## config.mk

```make
export PLATFORM = ihp-sg13g2
export DESIGN_NAME = ps2_keydecode
export DESIGN_NICKNAME = d
export VERILOG_FILES = /design/src/rtl/ps2_keydecode_pkg.sv /design/src/rtl/ps2_keymap_rom.sv /design/src/rtl/ps2_keydecode.sv
export SDC_FILE = /design/constraint.sdc
export NUM_CORES = 1
export LEC_CHECK = 0
export BUFFER_PORTS_ARGS = -buffer_cell sg13g2_buf_2
export CAP_MARGIN = 20
export CORE_ASPECT_RATIO = 0.8
export CORE_UTILIZATION = 60
export CTS_BUF_LIST = sg13g2_buf_16
export CTS_CLUSTER_DIAMETER = 50
export DETAILED_ROUTE_END_ITERATION = 12
export GPL_ROUTABILITY_DRIVEN = 0
export PLACE_DENSITY_LB_ADDON = 0.12
export SLEW_MARGIN = 20
export SYNTH_ARGS = -nofsm -noshare
export SYNTH_HDL_FRONTEND = slang
export SYNTH_SLANG_ARGS = --single-unit
```

## constraint.sdc

```tcl
create_clock -name clk100 -period 2.8 [get_ports clk100]
set_input_delay 0.28 -clock clk100 [delete_from_list [all_inputs] [get_ports clk100]]
set_output_delay 0.28 -clock clk100 [all_outputs]
set_load 0.01 [all_outputs]
```

## src/rtl/ps2_keydecode_pkg.sv

```systemverilog
// Shared scan-code constants, state encodings and small helpers for the
// PS/2 set-2 key decoder.
package ps2_keydecode_pkg;

   localparam logic [7:0] PS2_EXT        = 8'hE0;
   localparam logic [7:0] PS2_BRK        = 8'hF0;
   localparam logic [7:0] PS2_PAUSE      = 8'hE1;

   localparam logic [7:0] KEY_LSHIFT     = 8'h12;
   localparam logic [7:0] KEY_RSHIFT     = 8'h59;
   localparam logic [7:0] KEY_CTRL       = 8'h14;
   localparam logic [7:0] KEY_CAPS       = 8'h58;

   localparam logic [7:0] RSP_BAT_OK     = 8'hAA;
   localparam logic [7:0] RSP_ACK        = 8'hFA;
   localparam logic [7:0] RSP_ECHO       = 8'hEE;
   localparam logic [7:0] RSP_RESEND     = 8'hFE;
   localparam logic [7:0] RSP_ERR_LO     = 8'h00;
   localparam logic [7:0] RSP_ERR_HI     = 8'hFF;

   localparam logic [7:0] KEY_UP         = 8'h75;
   localparam logic [7:0] KEY_DOWN       = 8'h72;
   localparam logic [7:0] KEY_RIGHT      = 8'h74;
   localparam logic [7:0] KEY_LEFT       = 8'h6B;
   localparam logic [7:0] KEY_KP_ENTER   = 8'h5A;
   localparam logic [7:0] KEY_KP_SLASH   = 8'h4A;

   localparam logic [7:0] ASCII_ESC      = 8'h1B;
   localparam logic [7:0] ASCII_LBRACKET = 8'h5B;
   localparam logic [7:0] ASCII_CR       = 8'h0D;
   localparam logic [7:0] ASCII_SLASH    = 8'h2F;

   typedef enum logic [1:0] {
      PFX_IDLE,
      PFX_EXT,
      PFX_BRK,
      PFX_EXT_BRK
   } prefix_t;

   typedef enum logic [1:0] {
      SEQ_IDLE,
      SEQ_BRACKET,
      SEQ_LETTER
   } seq_t;

   function automatic logic is_ignored(input logic [7:0] c);
      return (c == RSP_BAT_OK) || (c == RSP_ACK) || (c == RSP_ECHO) ||
             (c == RSP_RESEND) || (c == RSP_ERR_LO) || (c == RSP_ERR_HI) ||
             (c == PS2_PAUSE);
   endfunction

   // Characters that have a control equivalent: @ A-Z [ \ ] ^ _ and a-z.
   function automatic logic ctrl_maps(input logic [7:0] c);
      return ((c >= 8'h40) && (c <= 8'h5F)) || ((c >= 8'h61) && (c <= 8'h7A));
   endfunction

endpackage

```

## src/rtl/ps2_keymap_rom.sv

```systemverilog
// Combinational US-layout lookup from non-extended set-2 make codes to ASCII.
// Letters are returned upper case when shift is set; 0 means unmapped.
module ps2_keymap_rom (
   input  logic [7:0] code,
   input  logic       shift,
   output logic [7:0] ascii,
   output logic       is_letter
);

   logic [7:0]  w_upper;
   logic [15:0] w_pair;

   always_comb begin
      w_upper = 8'h00;
      case (code)
         8'h1C: w_upper = 8'h41;
         8'h32: w_upper = 8'h42;
         8'h21: w_upper = 8'h43;
         8'h23: w_upper = 8'h44;
         8'h24: w_upper = 8'h45;
         8'h2B: w_upper = 8'h46;
         8'h34: w_upper = 8'h47;
         8'h33: w_upper = 8'h48;
         8'h43: w_upper = 8'h49;
         8'h3B: w_upper = 8'h4A;
         8'h42: w_upper = 8'h4B;
         8'h4B: w_upper = 8'h4C;
         8'h3A: w_upper = 8'h4D;
         8'h31: w_upper = 8'h4E;
         8'h44: w_upper = 8'h4F;
         8'h4D: w_upper = 8'h50;
         8'h15: w_upper = 8'h51;
         8'h2D: w_upper = 8'h52;
         8'h1B: w_upper = 8'h53;
         8'h2C: w_upper = 8'h54;
         8'h3C: w_upper = 8'h55;
         8'h2A: w_upper = 8'h56;
         8'h1D: w_upper = 8'h57;
         8'h22: w_upper = 8'h58;
         8'h35: w_upper = 8'h59;
         8'h1A: w_upper = 8'h5A;
         default: w_upper = 8'h00;
      endcase
   end

   // {unshifted, shifted} for everything that is not a letter.
   always_comb begin
      w_pair = 16'h0000;
      case (code)
         8'h45: w_pair = {8'h30, 8'h29};
         8'h16: w_pair = {8'h31, 8'h21};
         8'h1E: w_pair = {8'h32, 8'h40};
         8'h26: w_pair = {8'h33, 8'h23};
         8'h25: w_pair = {8'h34, 8'h24};
         8'h2E: w_pair = {8'h35, 8'h25};
         8'h36: w_pair = {8'h36, 8'h5E};
         8'h3D: w_pair = {8'h37, 8'h26};
         8'h3E: w_pair = {8'h38, 8'h2A};
         8'h46: w_pair = {8'h39, 8'h28};
         8'h0E: w_pair = {8'h60, 8'h7E};
         8'h4E: w_pair = {8'h2D, 8'h5F};
         8'h55: w_pair = {8'h3D, 8'h2B};
         8'h54: w_pair = {8'h5B, 8'h7B};
         8'h5B: w_pair = {8'h5D, 8'h7D};
         8'h5D: w_pair = {8'h5C, 8'h7C};
         8'h4C: w_pair = {8'h3B, 8'h3A};
         8'h52: w_pair = {8'h27, 8'h22};
         8'h41: w_pair = {8'h2C, 8'h3C};
         8'h49: w_pair = {8'h2E, 8'h3E};
         8'h4A: w_pair = {8'h2F, 8'h3F};
         8'h29: w_pair = {8'h20, 8'h20};
         8'h5A: w_pair = {8'h0D, 8'h0D};
         8'h66: w_pair = {8'h08, 8'h08};
         8'h0D: w_pair = {8'h09, 8'h09};
         8'h76: w_pair = {8'h1B, 8'h1B};
         default: w_pair = 16'h0000;
      endcase
   end

   always_comb begin
      is_letter = (w_upper != 8'h00);
      if (is_letter)
         ascii = shift ? w_upper : (w_upper | 8'h20);
      else
         ascii = shift ? w_pair[7:0] : w_pair[15:8];
   end

endmodule

```

## src/rtl/ps2_keydecode.sv

```systemverilog
// PS/2 set-2 scan code to ASCII decoder: prefix tracking, modifiers, and
// ANSI escape expansion of the cursor keys into a 1-cycle output strobe.
module ps2_keydecode
   import ps2_keydecode_pkg::*;
#(
   parameter bit ESC_SEQ_EN = 1'b1
) (
   input  logic       clk100,
   input  logic       rst,
   input  logic [7:0] in_data,
   input  logic       in_complete,
   output logic [7:0] out_data,
   output logic       out_valid,
   output logic       caps_lock
);

   prefix_t    r_prefix, w_prefix_next;
   seq_t       r_seq, w_seq_next;
   logic [7:0] r_seq_letter, w_seq_letter_next;
   logic       r_lshift, w_lshift_next;
   logic       r_rshift, w_rshift_next;
   logic       r_ctrl, w_ctrl_next;
   logic       r_caps, w_caps_next;
   logic [7:0] r_out_data, w_out_data_next;
   logic       r_out_valid, w_out_valid_next;

   logic [7:0] w_rom_ascii;
   logic       w_rom_letter;
   logic [7:0] w_char;
   logic       w_emit;
   logic [7:0] w_emit_data;
   logic [7:0] w_arrow;

   ps2_keymap_rom u_keymap (
      .code      (in_data),
      .shift     (r_lshift | r_rshift),
      .ascii     (w_rom_ascii),
      .is_letter (w_rom_letter)
   );

   always_comb begin
      w_prefix_next     = r_prefix;
      w_seq_next        = r_seq;
      w_seq_letter_next = r_seq_letter;
      w_lshift_next     = r_lshift;
      w_rshift_next     = r_rshift;
      w_ctrl_next       = r_ctrl;
      w_caps_next       = r_caps;
      w_out_data_next   = r_out_data;
      w_out_valid_next  = 1'b0;
      w_emit            = 1'b0;
      w_emit_data       = 8'h00;
      w_arrow           = 8'h00;

      // Caps Lock flips the case of letters only, equivalent to shift^caps.
      w_char = w_rom_ascii ^ {2'b00, r_caps & w_rom_letter, 5'b00000};
      if (r_ctrl && ctrl_maps(w_char))
         w_char = w_char & 8'h1F;

      if (in_complete) begin
         case (r_prefix)
            PFX_IDLE: begin
               if (in_data == PS2_EXT)
                  w_prefix_next = PFX_EXT;
               else if (in_data == PS2_BRK)
                  w_prefix_next = PFX_BRK;
               else if (!is_ignored(in_data)) begin
                  case (in_data)
                     KEY_LSHIFT: w_lshift_next = 1'b1;
                     KEY_RSHIFT: w_rshift_next = 1'b1;
                     KEY_CTRL:   w_ctrl_next   = 1'b1;
                     KEY_CAPS:   w_caps_next   = ~r_caps;
                     default: begin
                        w_emit      = (w_char != 8'h00);
                        w_emit_data = w_char;
                     end
                  endcase
               end
            end
            PFX_EXT: begin
               if (in_data == PS2_BRK)
                  w_prefix_next = PFX_EXT_BRK;
               else begin
                  w_prefix_next = PFX_IDLE;
                  case (in_data)
                     KEY_CTRL:     w_ctrl_next = 1'b1;
                     KEY_UP:       w_arrow     = 8'h41;
                     KEY_DOWN:     w_arrow     = 8'h42;
                     KEY_RIGHT:    w_arrow     = 8'h43;
                     KEY_LEFT:     w_arrow     = 8'h44;
                     KEY_KP_ENTER: begin
                        w_emit      = 1'b1;
                        w_emit_data = ASCII_CR;
                     end
                     KEY_KP_SLASH: begin
                        w_emit      = 1'b1;
                        w_emit_data = ASCII_SLASH;
                     end
                     default: ;
                  endcase
               end
            end
            PFX_BRK: begin
               w_prefix_next = PFX_IDLE;
               case (in_data)
                  KEY_LSHIFT: w_lshift_next = 1'b0;
                  KEY_RSHIFT: w_rshift_next = 1'b0;
                  KEY_CTRL:   w_ctrl_next   = 1'b0;
                  default: ;
               endcase
            end
            PFX_EXT_BRK: begin
               w_prefix_next = PFX_IDLE;
               if (in_data == KEY_CTRL)
                  w_ctrl_next = 1'b0;
            end
            default: w_prefix_next = PFX_IDLE;
         endcase
      end

      // Output from a new byte is dropped while a strobe is already showing,
      // which also covers the whole escape sequence.
      case (r_seq)
         SEQ_BRACKET: begin
            w_out_valid_next = 1'b1;
            w_out_data_next  = ASCII_LBRACKET;
            w_seq_next       = SEQ_LETTER;
         end
         SEQ_LETTER: begin
            w_out_valid_next = 1'b1;
            w_out_data_next  = r_seq_letter;
            w_seq_next       = SEQ_IDLE;
         end
         default: begin
            if (!r_out_valid) begin
               if (ESC_SEQ_EN && (w_arrow != 8'h00)) begin
                  w_out_valid_next  = 1'b1;
                  w_out_data_next   = ASCII_ESC;
                  w_seq_letter_next = w_arrow;
                  w_seq_next        = SEQ_BRACKET;
               end else if (w_emit) begin
                  w_out_valid_next = 1'b1;
                  w_out_data_next  = w_emit_data;
               end
            end
         end
      endcase
   end

   always_ff @(posedge clk100) begin
      if (rst) begin
         r_prefix     <= PFX_IDLE;
         r_seq        <= SEQ_IDLE;
         r_seq_letter <= 8'h00;
         r_lshift     <= 1'b0;
         r_rshift     <= 1'b0;
         r_ctrl       <= 1'b0;
         r_caps       <= 1'b0;
         r_out_data   <= 8'h00;
         r_out_valid  <= 1'b0;
      end else begin
         r_prefix     <= w_prefix_next;
         r_seq        <= w_seq_next;
         r_seq_letter <= w_seq_letter_next;
         r_lshift     <= w_lshift_next;
         r_rshift     <= w_rshift_next;
         r_ctrl       <= w_ctrl_next;
         r_caps       <= w_caps_next;
         r_out_data   <= w_out_data_next;
         r_out_valid  <= w_out_valid_next;
      end
   end

   assign out_data  = r_out_data;
   assign out_valid = r_out_valid;
   assign caps_lock = r_caps;

endmodule

```

==> results of run 1 <==
## logic make-up (layout without fill, tap and decap cells)
kind of cell / after synthesis / after routing / share of synthesized area
XOR/XNOR: 7 / 7 / 0.0194
AND/OR/NAND/NOR: 229 / 229 / 0.400
multiplexers: 5 / 5 / 0.0173
other: 2 / 21 / 0.00277
AO/OA/AOI/OAI: 127 / 127 / 0.251
flip-flops: 20 / 20 / 0.187
buffers and inverters: 62 / 85 / 0.123
## placed cells by master, fill, tap and decap left out, drive strengths merged, types with 17 or more instances in the layout
| cell | instances |
|---|---|
| nand2b | 20 |
| o21ai | 44 |
| dfrbpq | 20 |
| tiehi | 20 |
| nor2b | 20 |
| inv | 17 |
| nand2 | 30 |
| nor2 | 55 |
| a21oi | 42 |
| nor3 | 18 |
| a221oi | 20 |
| buf | 68 |
## flip-flops by register name (all words and copies together) (netlist names)
name          cells
out_data          7
r_seq_letter      4
r_prefix          2
r_seq             2
caps_lock         1
out_valid         1
r_ctrl            1
r_lshift          1
r_rshift          1
## metal layers
layer	share of wire	GRT usage	vias to the layer above
Metal5	0.015	0	-
Metal3	0.51	0.205	282
Metal1	-	-	1684
Metal2	0.40	0.249	1640
Metal4	0.078	0.00456	30
## final cells by class
cell class | instances | area, um2 | area share
inverter | 17 | 94.3 | 0.0170
sequential | 20 | 980 | 0.176
clock buffer | 5 | 227 | 0.0408
timing repair buffer | 63 | 494 | 0.0888
tie | 21 | 152 | 0.0274
multi-input combinational | 368 | 3610 | 0.650
## path summary, 6_finish.rpt
| kind | depth (start not counted) | slack (ns) | to |
|---|---|---|---|
| hold reg to reg | 2 | 0.31 | out_data[5] |
| setup / recovery | 13 | 0.49 | out_data[2] |
| hold / removal | 2 | 0.31 | out_data[5] |
| setup reg to reg | 10 | 0.82 | out_data[2] |
## tightest hold or removal path: stages, from the launching register on
cell and delay (ns):
dfrbpq_1 0.18, a21oi_1 0.05, nor4_1 0.04
## power breakdown
part / total, W / internal, W / switching [W]
logic: 0.000198 / 0.0000683 / 0.000130
registers: 0.000399 / 0.000396 / 0.00000240
clock network: 0.000352 / 0.000260 / 0.0000925
## through the flow
step | total power, W | hold WS, ns | area (um2) | worst slack, ns | std cells
5_1_grt | 0.000981 | 0.326 | 5560 | 0.329 | 494
3_3_place_gp | 0.000589 | 0.290 | 5330 | 0.478 | 489
6_report | 0.000949 | 0.306 | 5560 | 0.495 | 494
3_5_place_dp | 0.000590 | 0.295 | 5330 | 0.451 | 489
4_1_cts | 0.000943 | 0.303 | 5560 | 0.586 | 494
2_1_floorplan | 0.000553 | 0.271 | 5390 | 0.981 | 471
==> impl_results.md, run 1 <==
- Area grow syn2layout: 5.88%
- Core ar.: between 8000 and 9000 um2
- Status: finished clean
- Fmax: approximately 0.43 GHz
- Crit end category: register
- CP Data Required Time: around 2.8 ns
- Initial Util: 0.635
- Metal4 WL: about 1100 um
- Number of buffers and inverters on the critical path: 3
- Util after Layout: 0.672
- DPL Wire Length: between 10,000 and 15,000 um
- Crit path max-delay family: simple AND/OR/NAND/NOR gates
- Vias per inst: approximately 7.4
- WL Metal2: ~5500 um
- Die width: about 140 um
- Clk root buf: buf_16
- Tap cell count: 0
- GRT Overall Usage: 0.113
- I/O pin cnt: 21
- RR Startpoint: r_rshift
- CP Launch Point: in_data[3]
- Hold buffers post-CTS: 0
- Post-route DRC: 0
- Crit path DAT: between 2 and 2.5 ns
- Layout Nets: between 500 and 600
- Min cycle time layout: about 2.3 ns
- Yosys cell types: 35
- Routed len/inst: roughly 28 um
- CTS Buf Count: 5
- PortBufs: 19
- Area leader, netlist: dfrbpq_1
- Clock slew at the register clock pins of the worst setup and hold paths: around 0.02 ns
- Yosys warns: 1
- H-Tree Depth: 2
- Setup TNS: 0 ns
- Die area: 16,600 um2
- Routed wl Metal3: 6890 um
- Syn avg cell area: approximately 12 um2
- Register bit total from synthesis: 20
- Crit path max fanout: 8
- Syn Inst Count: approximately 450
- Fin crit share: 0.823
- DRT Pass-1 Iters: 5
- Pleak: ~190 nW
- Number of global-route vias before repair: ~3.4k
- Setup Skew: roughly 0.0022 ns
- Slew HR: 0.830
- Inserted Diodes: 0
- Worst vdd ir: roughly 3.6 mV
- # clock sinks: 20
- Slew @ Worst Pin: roughly 0.43 ns
- RSZ-0062 raised after global routing: no
- Fraction of layout instances using a drive strength above 1: 0.0587
- Fill cells: ~460
- CTS max path bufs: 2
- Largest net degree at the start of global routing: 9
- Synth top area share: 0.187
- First-pass GRT wire length: around 22,000 um
- Post-CTS Setup Inserts: 0
- Slowest stage delay, CP: 0.28 ns
- FP Rows: 21
- Resize count post-CTS: 0
- Fin. Hold Viols: 0
- Top-count cell post-synth: nor2_1
- Crit-path cells: buf_2 -> buf_1 -> buf_1 -> nand2b_1 -> o21ai_1 -> a22oi_1 -> o21ai_1 -> nor4_1 -> and4_1 -> nand3_1 -> a21oi_2 -> mux2_1 -> and2_1
- Largest cells by area after synthesis: dfrbpq_1 (19%), nor2_1 (7.6%), o21ai_1 (7.6%)
- Post-DRT Antenna Nets: 0
- Crit start category: primary input
- TritonCTS clock tree: done
- Iteration-0 DRC count of the detailed router: about 530
- Gr ovfl total: 0
- Die H: ~120 um
- P per Cell Area: roughly 170 nW/um2
- Synth Cell Area: approximately 5200 um2
- Slew Viols, Final: 0
- Main flop type after synthesis: dfrbpq_1
- Initial antenna violation count: 0
- Via count: 3,636
- Sequential element share of the synthesized area: 0.187
- Hold WC Path Type: reg2reg
- CP max-delay cell: nor4_1
- Clock Latency Late Sink: 0.13 ns
- Max-fanout violation count: 0
- Hold path startpoint: out_data[5]
- Final setup violation count: 0
- Routed wire length: roughly 14,000 um
- Setup Crit Path Kind: in2reg
- Max cap viols: 0
- Commonest cells post-synth: nor2_1 (55), o21ai_1 (44), a21oi_1 (41)
Note: power is estimated with default switching activity, not from simulation.
==> run 2: changes to the inputs <==
CORE_UTILIZATION = 57   (was 60)
clock period = 2 ns   (was 2.8 ns; I/O delays follow)
==> run 2 against run 1 <==
  * Cell count up 18%
  * Critical path depth shrank 1
  * Total power is 49% higher
  * Hold slack lost 0.044 ns
  * Global-route usage rose by 0.69 points
  * Clock skew fell by 0.0013 ns
  * Non-clock buffer count rose by 89
==> impl_results.md, run 2 (synthesized netlist as in run 1, its figures left out) <==
- Status: finished clean
- Max cap viols: 0
- First-pass GRT wire length: around 24,000 um
- Setup Crit Path Kind: in2reg
- Vias per inst: between 6 and 7
- Initial Util: 0.592
- DRT Pass-1 Iters: 5
- Slew HR: 0.887
- Area grow syn2layout: 26.5%
- Largest net degree at the start of global routing: 9
- FP Rows: 22
- Crit end category: register
- Hold WC Path Type: in2reg
- Min cycle time layout: between 1.5 and 2 ns
- Post-route DRC: 0
- CTS max path bufs: 2
- Pleak: 180 nW
- Routed wire length: 15,100 um
- Die H: 121 um
- Most frequent cells in the layout: buf_1 (95), nor2_1 (54), o21ai_1 (44), a21oi_1 (39), buf_2 (35)
- Setup TNS: 0 ns
- Fmax: 0.518 GHz
- Tot Pwr: 0.00142 W
- Post-DRT Antenna Nets: 0
- Final setup violation count: 0
- Hold EP: r_rshift
- Fin. Hold Viols: 0
- Iteration-0 DRC count of the detailed router: 491
- Fill cells: between 400 and 500
- Initial antenna violation count: 0
- Hold depth: 2
- Setup Skew: around 0.00086 ns
- Worst hold slack: ~0.26 ns
- Crit path DAT: approximately 2 ns
- Layout Nets: approximately 600
- Max reg flops: 7
- I/O pin cnt: 21
- Crit start category: primary input
- H-Tree Depth: 2
- Die area: 17,200 um2
- R2R cell count: 11
- R2r setup slk: 0.13 ns
- Clock Latency Late Sink: between 0.1 and 0.15 ns
- # clock sinks: 20
- Slew @ Worst Pin: approximately 0.28 ns
- Hold path startpoint: rst
- Clock slew at the register clock pins of the worst setup and hold paths: about 0.02 ns
- Commonest non-fill, non-tap cell in the layout: buf_1
- Via count: ~4k
- Number of global-route vias before repair: about 3.8k
- Inserted Diodes: 0
- Fraction of layout instances using a drive strength above 1: 0.146
- Post-DP Area: approximately 6100 um2
- Crit path max fanout: 8
- PortBufs: 19
- Tap cell count: 0
- Worst vdd ir: 4.65 mV
- Clk root buf: buf_16
- DPL Wire Length: roughly 12,000 um
- GRT Overall Usage: 0.120
- Fin area: approximately 6600 um2
- Reg2reg end: out_data[2]
- CTS Buf Count: 5
- Gr ovfl total: 0
- Slew Viols, Final: 0
- CP Data Required Time: around 2.0 ns
- RR Startpoint: r_rshift
- Die width: ~140 um
- Routed len/inst: 25.9 um
- Max-fanout violation count: 0
- TritonCTS clock tree: done
- Hold buffers post-CTS: 0
- Core ar.: slightly below 9000 um2
- P per Cell Area: approximately 210 nW/um2
- Fin crit share: 0.965
-- run 2: worst max-delay path: stages --
cell and delay, ns:
buf_2 0.10, buf_8 0.10, o21ai_1 0.17, buf_1 0.13
a221oi_1 0.09, nor4_2 0.20, o21ai_1 0.15, a221oi_1 0.18
nand3_1 0.16, a21oi_2 0.19, mux2_1 0.21, and2_1 0.08
-- run 2: routing by layer --
| metal | routed length [um] | part of all wire | vias up | GRT usage |
|---|---|---|---|---|
| Metal1 | - | - | 1864 | - |
| Metal2 | 6200 | 0.41 | 1771 | 0.265 |
| Metal3 | 7090 | 0.47 | 333 | 0.210 |
| Metal4 | 1470 | 0.098 | 40 | 0.00689 |
| Metal5 | 321 | 0.021 | - | 0.00466 |
-- run 2: how the worst max path moves through the flow --
stage,from,cells past startpoint,to
after detailed placement,in_data[1],14,out_data[1]
after global routing,in_data[0],12,out_data[2]
after global placement,in_data[1],13,out_data[6]
final,in_data[0],12,out_data[2]
after floorplan,in_data[4],12,out_data[1]
after CTS,in_data[0],12,out_data[2]
-- run 2: cell type report --
type                            count  area [um2]  area share
Sequential cell                    20         980       0.148
Multi-Input combinational cell    368        3690       0.556
Inverter                           17         103      0.0156
Timing Repair Buffer              152        1480       0.223
Clock buffer                        5         227      0.0342
Tie cell                           21         152      0.0230
-- run 2: repair_timing --
action / 4_1_cts / 5_1_grt
resized for setup: 0 / 37
setup endpoints to repair: 0 / 8
setup buffers: 0 / 12
-- run 2: where the power goes --
group          internal [W]  switching [W]
sequential         0.000555     0.00000341
clock              0.000363       0.000125
combinational      0.000162       0.000208
total               0.00108       0.000337
-- run 2: through the flow --
stage	setup WS (ns)	util	std cells
detailed placement	-0.0452	0.692	566
global route	-0.0306	0.749	583
floorplan	0.261	-	471
CTS	0.0727	0.718	571
global placement	-0.00178	0.692	566
finish	0.0699	0.749	583
==> run 3: changes to the inputs <==
MAX_ROUTING_LAYER = Metal4   (was default)
==> run 3 against run 2 <==
  * Worst setup slack improved by 0.0036 ns
  * Register-to-register slack barely moved
  * Routed wire length up 0.62%
  * Largest cell class unchanged
==> impl_results.md, run 3 (synthesized netlist as in run 1, its figures left out) <==
- Min cycle time layout: around 1.9 ns
- Worst vdd ir: ~4.7 mV
- P per Cell Area: about 210 nW/um2
- Die area: 17,200 um2
- Fmax: between 0.5 and 0.6 GHz
- Number of global-route vias before repair: ~3.8k
- Clk root buf: buf_16
- Fill cells: 439
- Initial antenna violation count: 0
- Inserted Diodes: 0
- Worst hold slack: 0.258 ns
- Slew @ Worst Pin: 0.278 ns
- Setup Crit Path Kind: in2reg
- Most frequent cells in the layout: buf_1 (95), nor2_1 (54), o21ai_1 (44), a21oi_1 (39), buf_2 (35)
- Core ar.: about 8900 um2
- GRT Overall Usage: 0.168
- Fraction of layout instances using a drive strength above 1: 0.144
- Max-fanout violation count: 0
- Util after Layout: 0.748
- CP Data Required Time: between 2 and 2.5 ns
- DPL Wire Length: 12,000 um
- Initial Util: 0.592
- Setup Skew: between 0.0006 and 0.0007 ns
- Post-DRT Antenna Nets: 0
- Layout Nets: between 500 and 600
- TritonCTS clock tree: done
- Area grow syn2layout: 26.4%
- Crit end category: register
- Clock slew at the register clock pins of the worst setup and hold paths: approximately 0.02 ns
- Hold WC Path Type: in2reg
- Final setup violation count: 0
- CTS max path bufs: 2
- Slew Viols, Final: 0
- Routed len/inst: 26.0 um
- Crit path max fanout: 8
- CTS Buf Count: 5
- Hold buffers post-CTS: 0
- # clock sinks: 20
- H-Tree Depth: 2
- DRT Pass-1 Iters: 5
- I/O pin cnt: 21
- FP Rows: 22
- Max cap viols: 0
- WL Metal2: about 6300 um
- Fin. Hold Viols: 0
- Status: finished clean
- Largest net degree at the start of global routing: 9
- PortBufs: 19
- Clock Latency Late Sink: around 0.13 ns
- Fin crit share: 0.963
- Crit path DAT: 1.95 ns
- Max reg flops: 7
- Post-route DRC: 0
- First-pass GRT wire length: about 24,000 um
- Via count: approximately 3.9k
- Routed wire length: roughly 15,000 um
- Crit start category: primary input
- Routed wl Metal3: between 7000 and 8000 um
- Metal4 WL: about 1500 um
- Slew HR: 0.889
- Commonest non-fill, non-tap cell in the layout: buf_1
- Tap cell count: 0
- Gr ovfl total: 0
- Die width: 142 um
- Iteration-0 DRC count of the detailed router: between 500 and 600
- Vias per inst: between 6 and 7
- Pleak: around 180 nW
- Die H: 121 um
==> run 3: cell types whose count changed in the layout (fill, tap and decap cells not counted) <==
cell,change
nor2b_1,+1
nor2b_2,-1
==> run 3: timing repair <==
action | CTS | global route
setup buffers | 0 | 12
endpoints found under the setup margin | 0 | 8
gates resized for setup | 0 | 36
==> run 3: critical path: stages <==
cell     delay (ns)
buf_2          0.10
buf_8          0.10
inv_1          0.09
buf_2          0.12
nand2_1        0.08
nand4_1        0.06
nand4_1        0.19
nor4_2         0.20
and4_1         0.18
nand3_1        0.14
a21oi_2        0.19
mux2_1         0.21
and2_1         0.08
==> run 3: layout make-up <==
| type | count | area, um2 | area share |
|---|---|---|---|
| clock buffer | 5 | 227 | 0.0342 |
| tie | 21 | 152 | 0.0230 |
| multi-input combinational | 368 | 3690 | 0.556 |
| sequential | 20 | 980 | 0.148 |
| timing repair buffer | 152 | 1480 | 0.223 |
| inverter | 17 | 103 | 0.0156 |
==> run 3: metal layers <==
| metal | part of all wire | GRT usage |
|---|---|---|
| Metal5 | 0 | - |
| Metal4 | 0.098 | 0.00579 |
| Metal3 | 0.49 | 0.215 |
| Metal2 | 0.42 | 0.267 |
==> run 3: power by group <==
| group | total [W] | switching (W) | internal, W |
|---|---|---|---|
| logic | 0.000371 | 0.000209 | 0.000161 |
| clock network | 0.000489 | 0.000126 | 0.000363 |
| registers | 0.000558 | 0.00000329 | 0.000555 |
==> run 3: per-stage QoR <==
step	instance area (um2)	worst slack [ns]	setup TNS, ns	total power (W)	cells
after floorplan	5390	0.261	0	0.000774	471
after global placement	6130	-0.00178	-0.00248	0.000882	566
after detailed placement	6130	-0.0452	-0.158	0.000887	566
after CTS	6360	0.0727	0	0.00138	571
after global routing	6630	-0.0316	-0.104	0.00146	583
final	6630	0.0735	0	0.00142	583
==> run 3: final timing paths <==
path / from / end / slack, ns / cells after the start
max: in_data[0] / out_data[2] / 0.07 / 13
min: rst / r_rshift / 0.26 / 2
max reg2reg: r_rshift / out_data[2] / 0.13 / 11
min reg2reg: out_data[5] / out_data[5] / 0.30 / 2
